File: src/rtl/axa_undo_stack_if.sv
// Request/response bundle for the undo stack: push/pop/peek requests in,
// registered read result plus occupancy and pulse flags out.
interface axa_undo_stack_if #(
  parameter int WIDTH = 16,
  parameter int PTRW  = 4
) ();
  logic             clr;
  logic             push;
  logic [WIDTH-1:0] push_data;
  logic             pop;
  logic             peek;
  logic [PTRW-1:0]  peek_off;
  logic             rd_valid;
  logic [WIDTH-1:0] rd_data;
  logic [PTRW-1:0]  usp;
  logic [PTRW:0]    count;
  logic             empty;
  logic             full;
  logic             overflow;
  logic             underflow;

  modport master (
    output clr, push, push_data, pop, peek, peek_off,
    input  rd_valid, rd_data, usp, count, empty, full, overflow, underflow
  );
  modport slave (
    input  clr, push, push_data, pop, peek, peek_off,
    output rd_valid, rd_data, usp, count, empty, full, overflow, underflow
  );
endinterface

File: src/rtl/axa_undo_stack.sv
// Circular LIFO of values saved before destructive updates. Pushes overwrite
// the oldest entry when full; pop/peek read with one cycle of latency.
module axa_undo_stack #(
  parameter int WIDTH = 16,
  parameter int DEPTH = 16,
  parameter int PTRW  = 4
) (
  input logic              clk,
  input logic              reset,
  axa_undo_stack_if.slave  bus
);
  localparam logic [PTRW:0] CNT_MAX = (PTRW+1)'(DEPTH);

  logic [WIDTH-1:0] mem [DEPTH];
  logic [PTRW-1:0]  usp_q, usp_d, top, pidx, waddr;
  logic [PTRW:0]    cnt_q, cnt_d;
  logic [WIDTH-1:0] rdata_q, rdata_d;
  logic             rvld_q, ovf_q, udf_q;
  logic             rvld_d, ovf_d, udf_d;
  logic             is_empty, is_full;
  logic             pop_ok, pop_udf, peek_act, peek_ok, we;

  assign is_empty = (cnt_q == '0);
  assign is_full  = (cnt_q == CNT_MAX);
  assign top      = usp_q - 1'b1;
  assign pidx     = usp_q - bus.peek_off - 1'b1;

  always_comb begin
    pop_ok   = !bus.clr && bus.pop && !is_empty;
    pop_udf  = !bus.clr && bus.pop && is_empty;
    peek_act = !bus.clr && bus.peek && !bus.pop;
    peek_ok  = peek_act && ({1'b0, bus.peek_off} < cnt_q);
    we       = !bus.clr && bus.push;
    // A push paired with a live pop replaces the top entry in place.
    waddr    = pop_ok ? top : usp_q;

    usp_d   = usp_q;
    cnt_d   = cnt_q;
    rdata_d = rdata_q;
    rvld_d  = 1'b0;
    ovf_d   = 1'b0;
    udf_d   = 1'b0;

    if (bus.clr) begin
      usp_d = '0;
      cnt_d = '0;
    end else begin
      if (pop_ok) begin
        rdata_d = mem[top];
        rvld_d  = 1'b1;
        if (!bus.push) begin
          usp_d = usp_q - 1'b1;
          cnt_d = cnt_q - 1'b1;
        end
      end else if (peek_ok) begin
        rdata_d = mem[pidx];
        rvld_d  = 1'b1;
      end
      udf_d = pop_udf || (peek_act && !peek_ok);
      if (bus.push && !pop_ok) begin
        usp_d = usp_q + 1'b1;
        if (is_full) ovf_d = 1'b1;
        else         cnt_d = cnt_q + 1'b1;
      end
    end
  end

  always_ff @(posedge clk or negedge reset) begin
    if (!reset) begin
      usp_q   <= '0;
      cnt_q   <= '0;
      rdata_q <= '0;
      rvld_q  <= 1'b0;
      ovf_q   <= 1'b0;
      udf_q   <= 1'b0;
    end else begin
      usp_q   <= usp_d;
      cnt_q   <= cnt_d;
      rdata_q <= rdata_d;
      rvld_q  <= rvld_d;
      ovf_q   <= ovf_d;
      udf_q   <= udf_d;
    end
  end

  // Storage is deliberately not reset; validity is tracked by count alone.
  always_ff @(posedge clk) begin
    if (we) mem[waddr] <= bus.push_data;
  end

  assign bus.usp       = usp_q;
  assign bus.count     = cnt_q;
  assign bus.rd_data   = rdata_q;
  assign bus.rd_valid  = rvld_q;
  assign bus.overflow  = ovf_q;
  assign bus.underflow = udf_q;
  assign bus.empty     = is_empty;
  assign bus.full      = is_full;
endmodule

File: src/flat_wrapper.sv
// flat-port wrapper written by rule: the top's interface ports become plain ports
module axa_undo_stack_flat 
#(
  parameter int WIDTH = 16,
  parameter int DEPTH = 16,
  parameter int PTRW  = 4
)
  (clk, reset, bus_clr, bus_push, bus_push_data, bus_pop, bus_peek, bus_peek_off, bus_rd_valid, bus_rd_data, bus_usp, bus_count, bus_empty, bus_full, bus_overflow, bus_underflow);
  axa_undo_stack_if #(.WIDTH(WIDTH), .PTRW(PTRW)) bus_i ();
  input logic clk;
  input logic reset;
  input wire logic [$bits(bus_i.clr)-1:0] bus_clr;
  input wire logic [$bits(bus_i.push)-1:0] bus_push;
  input wire logic [$bits(bus_i.push_data)-1:0] bus_push_data;
  input wire logic [$bits(bus_i.pop)-1:0] bus_pop;
  input wire logic [$bits(bus_i.peek)-1:0] bus_peek;
  input wire logic [$bits(bus_i.peek_off)-1:0] bus_peek_off;
  output wire logic [$bits(bus_i.rd_valid)-1:0] bus_rd_valid;
  output wire logic [$bits(bus_i.rd_data)-1:0] bus_rd_data;
  output wire logic [$bits(bus_i.usp)-1:0] bus_usp;
  output wire logic [$bits(bus_i.count)-1:0] bus_count;
  output wire logic [$bits(bus_i.empty)-1:0] bus_empty;
  output wire logic [$bits(bus_i.full)-1:0] bus_full;
  output wire logic [$bits(bus_i.overflow)-1:0] bus_overflow;
  output wire logic [$bits(bus_i.underflow)-1:0] bus_underflow;
  assign bus_i.clr = bus_clr;
  assign bus_i.push = bus_push;
  assign bus_i.push_data = bus_push_data;
  assign bus_i.pop = bus_pop;
  assign bus_i.peek = bus_peek;
  assign bus_i.peek_off = bus_peek_off;
  assign bus_rd_valid = bus_i.rd_valid;
  assign bus_rd_data = bus_i.rd_data;
  assign bus_usp = bus_i.usp;
  assign bus_count = bus_i.count;
  assign bus_empty = bus_i.empty;
  assign bus_full = bus_i.full;
  assign bus_overflow = bus_i.overflow;
  assign bus_underflow = bus_i.underflow;
  axa_undo_stack #(.WIDTH(WIDTH), .DEPTH(DEPTH), .PTRW(PTRW)) u_core (.clk(clk), .reset(reset), .bus(bus_i));
endmodule
File: config.mk
export PLATFORM = ihp-sg13g2
export DESIGN_NAME = axa_undo_stack_flat
export DESIGN_NICKNAME = d
export VERILOG_FILES = /design/src/rtl/axa_undo_stack_if.sv /design/src/rtl/axa_undo_stack.sv /design/src/flat_wrapper.sv
export SDC_FILE = /design/constraint.sdc
export NUM_CORES = 1
export LEC_CHECK = 0
export BUFFER_PORTS_ARGS = -buffer_cell sg13g2_buf_2
export CAP_MARGIN = 20
export CORE_AREA = 18 18 230 233
export DETAILED_ROUTE_END_ITERATION = 10
export DIE_AREA = 0 0 248 251
export GPL_TIMING_DRIVEN = 1
export PLACE_DENSITY = 0.87
export SETUP_SLACK_MARGIN = 0.05
export SLEW_MARGIN = 20
export SYNTH_ARGS = -nofsm -noshare
export SYNTH_HDL_FRONTEND = slang
export SYNTH_SLANG_ARGS = --single-unit
File: constraint.sdc
create_clock -name clk -period 3.19 [get_ports clk]
set_input_delay 0.4785 -clock clk [delete_from_list [all_inputs] [get_ports clk]]
set_output_delay 0.4785 -clock clk [all_outputs]
set_load 0.02 [all_outputs]
; Yosys cells after proc, flatten, opt, wreduce, memory -nomap -nowiden
; Memories as Yosys holds them, arrays and structs flattened.
; Index checks and enable logic that the tools add are counted.
; Widths: inputs -> output; s select.
[word_totals]
register_bits = 28
ram_bits = 256
word_cells = 58
mem_count = 1
[op_classes]
n_addsub = 6
order_cmp = 1
n_eq_ne = 2
muxes = 21
bitwise_logic = 1
reduce_logical = 20
[mem_list]
columns = name, depth, width, rd, rd_ports_with_merged_regs, wr, line_no
row1 = u_core.mem, 16, 16, 2, 0, 1, axa_undo_stack.sv:14  ; logic [WIDTH-1:0] mem [DEPTH];
[ops]
columns = operator, count
row1 = $mux 16, 2
row2 = $mux 5, 5
row3 = $mux 4, 5
row4 = $logic_and 1x1->1, 9
row5 = $mux 1, 9
row6 = $sub 4x1->4 const B, 2
row7 = $add 5x1->5 const B, 1
row8 = $eq 5x5->1 const B, 1
row9 = $logic_not 1->1, 5
row10 = $logic_not 5->1, 1
row11 = $lt 4x5->1, 1
row12 = $sub 5x1->5 const B, 1
row13 = $add 4x1->4 const B, 1
row14 = $reduce_and 2->1, 2
row15 = $sub 4x4->4, 1
row16 = $ne 3x2->1 const B, 1
row17 = $reduce_bool 3->1, 1
row18 = $reduce_bool 2->1, 1
row19 = $logic_or 1x1->1, 1
row20 = $not 1->1, 1

; Logic depth before layout (Yosys ltp)
; Gate-level depths: netlist (run 1).
[logic_depth]
ltp_word = 8
ltp_mapped = 13
ltp_nobuf = 7

; Worst setup path after synthesis (run 1)
; Ideal clock, no wire load.
[synth_timing]
kind = input to register
from = in bus_peek_off[1]
to = reg u_core.rdata_q[3], in the netlist u_core.bus.rd_data[3]
t_arrival_ns = 1.623
path_slack_ns = 1.448
path_stages = 11
path_buffers = 4
path_cell_list = buf_1 > inv_1 > a221oi_1 > buf_4 > xor2_1 > buf_8 > buf_16 > mux2_1 > nor4_1 > nor3_1 > a21o_1
[synth_via]
elab_chain_cells = 5
[synth_rtl]
columns = item, line_no
row1 = from (decl), flat_wrapper.sv:17  ; input wire logic [$bits(bus_i.peek_off)-1:0] bus_peek_off;
row2 = $sub 4x4->4, axa_undo_stack.sv:26  ; assign pidx = usp_q - bus.peek_off - 1'b1;
row3 = $sub 4x1->4, axa_undo_stack.sv:26
row4 = $mem_v2 16x16, --
row5 = $mux 16, axa_undo_stack.sv:55  ; end else if (peek_ok) begin
row6 = $mux 16, axa_undo_stack.sv:48  ; if (pop_ok) begin
row7 = to (signal assigned), axa_undo_stack.sv:79  ; rdata_q <= rdata_d;
row8 = to (decl), axa_undo_stack.sv:17  ; logic [WIDTH-1:0] rdata_q, rdata_d;
; Parallel ways exist; a longest one is shown, timed or not. The select of a mux whose other input is x is not followed.
; A chain may end at the register's enable or synchronous reset.

; Final worst setup path (run 1)
[layout_timing]
from = reg u_core.cnt_q[1], in the netlist u_core.bus.count[1]
to = mem u_core.mem[0][3]
[layout_via]
elab_chain_cells = 4
[layout_rtl]
columns = item, line_no
row1 = from (decl), axa_undo_stack.sv:16  ; logic [PTRW:0] cnt_q, cnt_d;
row2 = from (signal assigned), axa_undo_stack.sv:78  ; cnt_q <= cnt_d;
row3 = $logic_not 5->1, axa_undo_stack.sv:23  ; assign is_empty = (cnt_q == '0);
row4 = $logic_not 1->1, axa_undo_stack.sv:29  ; pop_ok = !bus.clr && bus.pop && !is_empty;
row5 = $logic_and 1x1->1, axa_undo_stack.sv:29
row6 = $mux 4, axa_undo_stack.sv:35  ; waddr = pop_ok ? top : usp_q;
row7 = to (decl), axa_undo_stack.sv:14
; Every way passes these cells.

==> summary.txt, run 1 <==
Outcome
  • Status: complete, no violations

STA
  • Setup TNS: 0 ns
  • Fin crit period: between 2 and 2.5 ns
  • Skew final: 0.0136 ns
  • F_max: around 0.4 GHz
  • Setup WS post-layout: 0.752 ns
  • Max-fanout violation count: 0
  • Unrepaired setup endpoints after global routing: no
  • Final setup violation count: 0
  • Fin crit share: 0.764
  • Max-slew violation count: 0
  • Fin. Hold Viols: 0
  • Slew margin rel.: 0.724
  • Worst-margin pin slew: 0.692 ns

Worst setup path
  • WP data required: 3.38 ns
  • Arr. time, crit path: between 2 and 3 ns
  • CP Max Fanout: 8
  • Critical path endpoint category: flop
  • Crit path kind: reg2reg
  • Setup crit start kind: flop

Placement
  • GP Congestion: 0.509
  • Pre-CTS setup slack: about 0.71 ns
  • Detail Placement HPWL: 44.9 mm
  • IO Port Bufs: 55

Global route
  • Overflow after GRT: 0
  • Pin count of the biggest net entering global routing: 9
  • First-pass GRT wire length: ~93 mm
  • Initial antenna violation count: 0
  • GRT Max-Usage Layer: Metal2
  • Metal2 usage: 0.329
  • GR Util Metal3: 0.203
  • GR Util All Layers: 0.132
  • Grt Metal4 use: 0.00936
  • Number of global-route vias before repair: 11,800

Floorplan
  • Die Height: 251 um
  • Tapcells: 0
  • Initial Utilization: 0.661
  • DIE WIDTH: 248 um
  • # IOs: 56
  • Cell Rows: 56
  • Core outline area: 44,800 um2
  • Die area: 62,200 um2

Clocking
  • CTS tree: done
  • Post-cts gate resize count: 0
  • CTS root buf: buf_8
  • # hold bufs at CTS: 0
  • Clk slew on worst S/H paths: approximately 0.030 ns
  • H-tree levels: 3
  • Setup bufs post-CTS: 0
  • TritonCTS Buffers: between 40 and 50
  • CTS Sinks: 284
  • Worst skew pair latency: 0.31 ns
  • Max Root-Sink Buffers: 3

Cells and area
  • Most common cell after layout, fill and taps aside: mux2_1
  • Share of cells above drive strength 1: 0.0782
  • Nets: 1,698
  • Diode count: 0
  • Commonest non-fill, non-tap cells in the layout: mux2_1 (302), dfrbpq_1 (284), tiehi (256)
  • Final core utilization: 0.740
  • Area Growth Syn to Fin: 12.0%

Logic synthesis
  • Sequential element share of the synthesized area: 0.470
  • Most area-hungry cell type in the Yosys netlist: dfrbpq_1
  • Unique masters post-synth: 40
  • Synth Flop Type: dfrbpq_1
  • Top-area cell type share of the netlist area: 0.470
  • Syn avg cell area: 22.6 um2
  • Number of synthesized register bits: approximately 280
  • Cells after Synth: 1,308
  • Yosys warns: 1
  • Largest cells by area after synthesis: dfrbpq_1 (47%), mux2_1 (19%), mux4_1 (12%), buf_8 (2.2%), o21ai_1 (1.8%)
  • Syn Std Cell Area: 29,600 um2

Drt
  • Via count: approximately 12,000
  • Total iterations of the first detailed-routing run: 5
  • Drt total wl: about 63 mm
  • Metal3 wire length: 27.6 mm
  • Drt via density: a little over 7
  • DRC Markers: 0
  • Wire per inst: 37.5 um
  • Initial DRC count: 1,023
  • Wire length on Metal4: 4.87 mm
  • Wl on Metal2: 30.2 mm
  • Antenna Nets Post-Route: 0

Power and ir drop
  • Pwr/cell area: 399 nW/um2
  • LEAKAGE: 972 nW
  • Worst VDD drop: 0.00349 V

Min path
  • Worst hold path class: reg2reg

Flow run
  • Max-cap violations: 0
metal layers:
layer | vias up | part of all wire
Metal4 | 29 | 0.078
Metal2 | 5626 | 0.48
Metal5 | - | 0.0039
Metal1 | 5579 | -
Metal3 | 708 | 0.44
through the flow:
stage,cells,instance area [um2],power (mW),hold slack [ns]
after floorplan,1563,31400,9.32,0.290
after detailed placement,1625,31100,10.0,0.310
after global placement,1625,31100,9.90,0.304
after global routing,1675,33200,13.6,0.334
after CTS,1675,33200,13.1,0.319
final,1675,33200,13.2,0.324
power by group:
group          total [mW]  switching (mW)  internal (mW)
registers            6.55           0.500           6.05
clock network        3.10            1.07           2.02
logic                3.57            1.58           1.99
critical path: stages, from the launching register on:
cell and delay, ns:
dfrbpq_1 0.25, nor4_2 0.21, a21oi_2 0.21, xnor2_1 0.23, nand3_1 0.26, nor2b_1 0.48
buf_1 0.43, mux2_1 0.25
synthesized netlist by cell type, types with 13 or more instances:
library cell / count
nand2b_1: 46
nand2_1: 56
or2_1: 13
a22oi_1: 24
nor3_1: 27
xnor2_1: 13
buf_8: 28
nor4_1: 14
mux4_1: 95
a21o_1: 15
dfrbpq_1: 284
nor2b_1: 15
nand3_1: 23
buf_2: 43
buf_4: 34
o21ai_1: 59
nor2_1: 23
buf_1: 53
inv_1: 24
a221oi_1: 25
mux2_1: 302
a21oi_1: 38
registers in the layout (all words and copies together) (netlist names):
name	flops
u_core.bus.usp	4
u_core.bus.rd_valid	1
u_core.bus.underflow	1
u_core.bus.count	5
u_core.bus.overflow	1
u_core.mem	256
u_core.bus.rd_data	16
final timing paths:
path	startpoint	depth (start not counted)	slack (ns)	endpoint
max	u_core.bus.count[1]	7	0.75	u_core.mem[0][3]
min	u_core.mem[12][11]	2	0.32	u_core.mem[12][11]
max reg2reg	u_core.bus.count[1]	7	0.75	u_core.mem[0][3]
min reg2reg	u_core.mem[12][11]	2	0.32	u_core.mem[12][11]
max in group asynchronous	reset	2	2.34	u_core.bus.rd_data[1]
min in group asynchronous	reset	1	0.45	u_core.bus.usp[2]
area by class of cell:
class / count / area (um2)
fill: 1724 / 11700
multi-input combinational: 836 / 13400
inverter: 25 / 138
tie: 256 / 1860
sequential: 284 / 13900
clock buffer: 49 / 2030
timing repair buffer: 224 / 1770
clock inverter: 1 / 10.9
kinds of logic after synthesis:
kind of cell,share of synthesized area
muxes,0.308
AOI/OAI and AO/OA,0.0577
other,0.000245
DFF,0.470
buffers and inverters,0.0760
xor gates and xnor gates,0.00981
and+or+nand+nor,0.0781
(Power assumes the default switching activity.)
==> run 2: changes to the inputs <==
CORE_AREA = 18 18 238 241   (was 18 18 230 233)
DIE_AREA = 0 0 256 259   (was 0 0 248 251)
PLACE_DENSITY = 0.82   (was 0.87)
clock period = 2.5 ns   (was 3.19 ns; I/O delays follow)
==> summary.txt, run 2 (synthesis results as in run 1) <==
Global route
  • Grt Metal4 use: 0.00503 (-0.00432)
  • Pin count of the biggest net entering global routing: 9 (unchanged)
  • Initial antenna violation count: 0 (unchanged)
  • Number of global-route vias before repair: 11,700 (-0.30%)
  • GRT Max-Usage Layer: Metal2
  • Overflow after GRT: 0 (unchanged)
  • GR Util All Layers: 0.120 (-0.0120)
  • GR Util Metal3: 0.193 (-0.00970)
  • Metal2 usage: 0.292 (-0.0374)
  • First-pass GRT wire length: 90.9 mm (-2.4%)

Worst setup path
  • CP max-delay cell: buf_1
  • Arr. time, crit path: 2.37 ns (-0.25 ns)
  • Critical path, cell by cell: buf_1 -> buf_1 -> buf_1 -> buf_1 -> buf_1 -> mux4_1 -> mux2_1 -> mux2_1 -> a22oi_1 -> nand3_1
  • CP Max Fanout: 8 (unchanged)
  • WP data required: 2.68 ns (-0.70 ns)
  • Most frequent CP cell: buf_1
  • Crit path kind: reg2reg
  • Max stage delay on crit path: 0.31 ns (-0.17 ns)
  • Worst R2R Setup Slack: 0.31 ns (-0.44 ns)
  • Critical path endpoint category: flop
  • Setup crit start kind: flop

Cells and area
  • Share of cells above drive strength 1: 0.0819 (+0.00370)
  • Max FFs per register: 256 (unchanged)
  • Post-Layout Inst Area: 33,300 um2 (+0.47%)
  • Commonest non-fill, non-tap cells in the layout: mux2_1 (302), dfrbpq_1 (284), tiehi (256)
  • Nets: 1,720 (+1.3%)
  • Diode count: 0 (unchanged)
  • Most common cell after layout, fill and taps aside: mux2_1
  • Multi-input gate area: 13,400 um2 (unchanged)
  • Fillers: 2,036 (+18%)
  • Area Growth Syn to Fin: 12.5%
  • Register area: 13,900 um2 (unchanged)
  • Top reg by flops: u_core.mem

Floorplan
  • DIE WIDTH: 256 um (+3.2%)
  • Initial Utilization: 0.615 (-0.0451)
  • # IOs: 56 (unchanged)
  • Tapcells: 0 (unchanged)
  • Die Height: 259 um (+3.2%)
  • Core outline area: 48,100 um2 (+7.3%)
  • Cell Rows: 58 (+3.6%)
  • Die area: 66,300 um2 (+6.5%)

Drt
  • Drt via density: 6.79 (-4.7%)
  • Wire length on Metal4: 3.00 mm (-39%)
  • Metal3 wire length: 27.8 mm (+0.73%)
  • Wire per inst: 35.9 um (-4.4%)
  • Wl on Metal2: 30.0 mm (-0.39%)
  • Initial DRC count: 781 (-24%)
  • Total iterations of the first detailed-routing run: 4 (-1)
  • Antenna Nets Post-Route: 0 (unchanged)
  • DRC Markers: 0 (unchanged)
  • Drt total wl: 60.9 mm (-3.2%)
  • Via count: 11,500 (-3.5%)

Min path
  • Worst hold path class: in2reg

Power and ir drop
  • Pwr/cell area: 504 nW/um2 (+26%)
  • Logic pwr share: 0.267 (-0.003)
  • Worst VDD drop: 0.00824 V (+140%)
  • Clock power share: 0.235 (about the same)
  • Seq pwr share: 0.498 (+0.002)
  • P_int: 12.8 mW (+28%)
  • Switching Share: 0.235 (-0.00352)
  • LEAKAGE: 1160 nW (+19%)
  • P_sw: 3.94 mW (+25%)

Clocking
  • Clk slew on worst S/H paths: 0.03 ns (about the same)
  • Post-cts gate resize count: 0 (unchanged)
  • Setup bufs post-CTS: 0 (unchanged)
  • H-tree levels: 3 (unchanged)
  • Worst skew pair latency: 0.31 ns (about the same)
  • # hold bufs at CTS: 0 (unchanged)
  • TritonCTS Buffers: 45 (unchanged)
  • CTS root buf: buf_8
  • CTS tree: done
  • CTS Sinks: 284 (unchanged)
  • Max Root-Sink Buffers: 3 (unchanged)

Placement
  • GP Congestion: 0.491 (-3.5%)
  • IO Port Bufs: 55 (unchanged)
  • Detail Placement HPWL: 46.1 mm (+2.5%)
  • DP Area: 31,300 um2 (+0.50%)

STA
  • Worst-margin pin slew: 0.473 ns (-0.219 ns)
  • Slew margin rel.: 0.811 (+0.0875)
  • Skew final: 0.00868 ns (-0.00489 ns)
  • Max-fanout violation count: 0 (unchanged)
  • Unrepaired setup endpoints after global routing: no
  • Fin crit share: 0.876 (+0.111)
  • F_max: 0.457 GHz (+11%)
  • Final setup violation count: 0 (unchanged)
  • Fin. Hold Viols: 0 (unchanged)
  • Setup TNS: 0 ns (unchanged)
  • Fin crit period: 2.19 ns (-0.249 ns)
  • Max-slew violation count: 0 (unchanged)

Flow run
  • Max-cap violations: 0 (unchanged)

Outcome
  • Status: complete, no violations
run 2: changes by cell type in the layout (fill, tap and decap cells not counted), sizes merged:
cell  before  now
buf      273  295
run 2: cell type report:
cell class	instances	area share
multi-input cells	836	0.403
clock buffers	49	0.0609
clock inverters	1	0.000327
repair buffers	246	0.0579
inverters	25	0.00414
flip-flops and latches	284	0.418
tie cells	256	0.0558
run 2: path summary, 6_finish.rpt:
path,startpoint,end,depth (start not counted)
max,u_core.bus.usp[0],u_core.bus.rd_data[15],10
min,bus_clr,u_core.bus.count[4],2
max reg2reg,u_core.bus.usp[0],u_core.bus.rd_data[15],10
min reg2reg,u_core.mem[4][15],u_core.mem[4][15],2
max in group asynchronous,reset,u_core.bus.rd_data[3],3
min in group asynchronous,reset,u_core.bus.rd_data[10],1
run 2: power groups by stage:
| stage | clock network [mW] | registers, mW | logic [mW] |
|---|---|---|---|
| after floorplan | 0 | 8.18 | 3.72 |
| after global placement | 0 | 8.36 | 4.30 |
| after detailed placement | 0 | 8.40 | 4.39 |
| after CTS | 3.94 | 8.35 | 4.42 |
| after global routing | 4.11 | 8.45 | 4.73 |
| final | 3.94 | 8.36 | 4.47 |
run 2: critical path, delay by kind of cell, from the launching register on:
kind / cells / cell delay (ns)
muxes: 3 / 0.51
DFF: 1 / 0.28
buffers and inverters: 5 / 1.11
and+or+nand+nor: 1 / 0.08
AOI/OAI and AO/OA: 1 / 0.08
run 2: metal layers:
| layer | share of wire | vias up |
|---|---|---|
| Metal5 | 0.00094 | - |
| Metal4 | 0.049 | 8 |
| Metal3 | 0.46 | 432 |
| Metal2 | 0.49 | 5451 |
| Metal1 | - | 5639 |
run 2: per-stage QoR:
stage                      util  hold slack, ns  power [mW]  worst slack (ns)  std cells
after global placement    0.650           0.307        12.7             0.410       1647
after floorplan               -           0.290        11.9             0.861       1563
after CTS                 0.693           0.224        16.7             0.351       1697
after global routing      0.693           0.228        17.3             0.189       1697
final                     0.693           0.257        16.8             0.311       1697
after detailed placement  0.650           0.310        12.8             0.343       1647
==> run 3: changes to the inputs <==
REMOVE_ABC_BUFFERS = 1   (was unset)
==> summary.txt, run 3 (synthesis results as in run 1) <==
Worst setup path
  • Arr. time, crit path: 2.49 ns (+0.12 ns)
  • CP Max Fanout: 8 (unchanged)
  • WP data required: 2.68 ns (about the same)
  • Critical path endpoint category: flop
  • Setup crit start kind: flop
  • Crit path kind: reg2reg

Power and ir drop
  • Clock power share: 0.234 (about the same)
  • Worst VDD drop: 0.00637 V (-23%)
  • Pwr Total: 16.9 mW (+0.60%)
  • Pwr/cell area: 506 nW/um2 (+0.42%)
  • LEAKAGE: 1150 nW (-0.41%)
  • Logic pwr share: 0.271 (+0.004)
  • Switching Share: 0.237 (+0.00268)
  • Seq pwr share: 0.495 (-0.003)
  • P_sw: 4.00 mW (+1.7%)
  • P_int: 12.9 mW (+0.24%)

Clocking
  • # hold bufs at CTS: 0 (unchanged)
  • Worst skew pair latency: 0.32 ns (about the same)
  • Max Root-Sink Buffers: 3 (unchanged)
  • H-tree levels: 3 (unchanged)
  • CTS root buf: buf_8
  • Post-cts gate resize count: 0 (unchanged)
  • Clk slew on worst S/H paths: 0.03 ns (about the same)
  • CTS tree: done
  • CTS Sinks: 284 (unchanged)
  • TritonCTS Buffers: 45 (unchanged)
  • Setup bufs post-CTS: 0 (unchanged)

Flow run
  • Max-cap violations: 0 (unchanged)

Cells and area
  • Area Growth Syn to Fin: 12.7%
  • Top reg by flops: u_core.mem
  • Diode count: 0 (unchanged)
  • Commonest non-fill, non-tap cells in the layout: mux2_1 (302), dfrbpq_1 (284), tiehi (256)
  • Nets: 1,719 (-0.058%)
  • Max FFs per register: 256 (unchanged)
  • Most common cell after layout, fill and taps aside: mux2_1
  • Non-filler cells, final: 1,696 (-0.059%)
  • Share of cells above drive strength 1: 0.0861 (+0.00418)

Global route
  • Number of global-route vias before repair: 12,000 (+1.9%)
  • Initial antenna violation count: 0 (unchanged)
  • GR Util All Layers: 0.124 (+0.00475)
  • Pin count of the biggest net entering global routing: 9 (unchanged)
  • Overflow after GRT: 0 (unchanged)
  • First-pass GRT wire length: 93.4 mm (+2.7%)

STA
  • Fin crit share: 0.925 (+0.0494)
  • F_max: 0.432 GHz (-5.3%)
  • Fin. Hold Viols: 0 (unchanged)
  • Unrepaired setup endpoints after global routing: no
  • Max-slew violation count: 0 (unchanged)
  • Skew final: 0.0163 ns (+0.00765 ns)
  • Setup WS post-layout: 0.187 ns (-0.124 ns)
  • Worst-margin pin slew: 0.767 ns (+0.294 ns)
  • Fin crit period: 2.31 ns (+0.124 ns)
  • Max-fanout violation count: 0 (unchanged)
  • Final setup violation count: 0 (unchanged)
  • Slew margin rel.: 0.694 (-0.117)

Outcome
  • Status: complete, no violations

Drt
  • Metal3 wire length: 29.6 mm (+6.5%)
  • Total iterations of the first detailed-routing run: 5 (+1)
  • Antenna Nets Post-Route: 0 (unchanged)
  • Initial DRC count: 863 (+10%)
  • DRC Markers: 0 (unchanged)
  • Wire length on Metal4: 3.81 mm (+27%)
  • Wl on Metal2: 29.9 mm (-0.33%)
  • Via count: 11,800 (+2.0%)
  • Drt total wl: 63.5 mm (+4.3%)
  • Drt via density: 6.94 (+2.1%)
  • Wire per inst: 37.4 um (+4.3%)

Floorplan
  • Die Height: 259 um (unchanged)
  • # IOs: 56 (unchanged)
  • Initial Utilization: 0.615 (unchanged)
  • Die area: 66,300 um2 (unchanged)
  • Tapcells: 0 (unchanged)
  • Cell Rows: 58 (unchanged)
  • Core outline area: 48,100 um2 (unchanged)
  • DIE WIDTH: 256 um (unchanged)

Placement
  • Pre-CTS setup slack: 0.306 ns (-0.0373 ns)
  • GP Congestion: 0.520 (+5.8%)
  • IO Port Bufs: 55 (unchanged)
  • Placed Cells: 1,646 (-0.061%)
  • Detail Placement HPWL: 46.6 mm (+1.2%)

Min path
  • Worst hold path class: in2reg
==> run 3: cell types whose count changed in the layout (fill, tap and decap cells not counted) <==
cell,change
buf_1,-8
buf_8,+3
buf_2,+2
buf_4,+2
==> run 3: path summary, 6_finish.rpt <==
| check | startpoint | to | slack, ns | cells after the start |
|---|---|---|---|---|
| setup / recovery | u_core.bus.usp[1] | u_core.bus.rd_data[0] | 0.19 | 9 |
| hold / removal | bus_clr | u_core.bus.count[4] | 0.25 | 2 |
| setup reg to reg | u_core.bus.usp[1] | u_core.bus.rd_data[0] | 0.19 | 9 |
| hold reg to reg | u_core.mem[12][1] | u_core.mem[12][1] | 0.33 | 2 |
| max in group asynchronous | reset | u_core.bus.rd_data[7] | 1.55 | 3 |
| min in group asynchronous | reset | u_core.bus.count[4] | 0.28 | 1 |
==> run 3: layout make-up <==
class	count	area (um2)
Clock buffer	49	2030
Clock inverter	1	10.9
Fill cell	2028	14700
Inverter	25	138
Multi-Input combinational cell	836	13400
Sequential cell	284	13900
Tie cell	256	1860
Timing Repair Buffer	245	1990
==> run 3: critical path, cell delays in order, from the launching register on <==
cell      delay, ns
dfrbpq_1       0.30
buf_1          0.30
xnor2_1        0.20
xor2_1         0.26
buf_2          0.22
buf_1          0.30
mux4_1         0.21
nor4_1         0.16
or4_1          0.14
o21ai_1        0.07
==> run 3: power groups by stage <==
stage | Sequential, mW | Combinational, mW | Clock (mW)
6_report | 8.36 | 4.57 | 3.95
5_1_grt | 8.44 | 4.81 | 4.11
4_1_cts | 8.34 | 4.49 | 3.95
3_5_place_dp | 8.39 | 4.43 | 0
3_3_place_gp | 8.34 | 4.36 | 0
2_1_floorplan | 8.33 | 3.79 | 0
==> run 3: metrics by stage <==
| stage | hold WS (ns) | TNS, ns | area [um2] | utilization |
|---|---|---|---|---|
| after CTS | 0.231 | 0 | 33400 | 0.694 |
| final | 0.251 | 0 | 33400 | 0.694 |
| after detailed placement | 0.309 | 0 | 31300 | 0.651 |
| after global placement | 0.302 | 0 | 31300 | 0.651 |
| after floorplan | 0.289 | -208.14 | 29300 | - |
| after global routing | 0.225 | 0 | 33400 | 0.694 |
==> run 3: routing by layer <==
layer / share of wire / vias to the layer above / GRT usage
Metal1: - / 5629 / -
Metal2: 0.47 / 5579 / 0.296
Metal3: 0.47 / 545 / 0.206
Metal4: 0.060 / 13 / 0.00649
Metal5: 0.0021 / - / 0
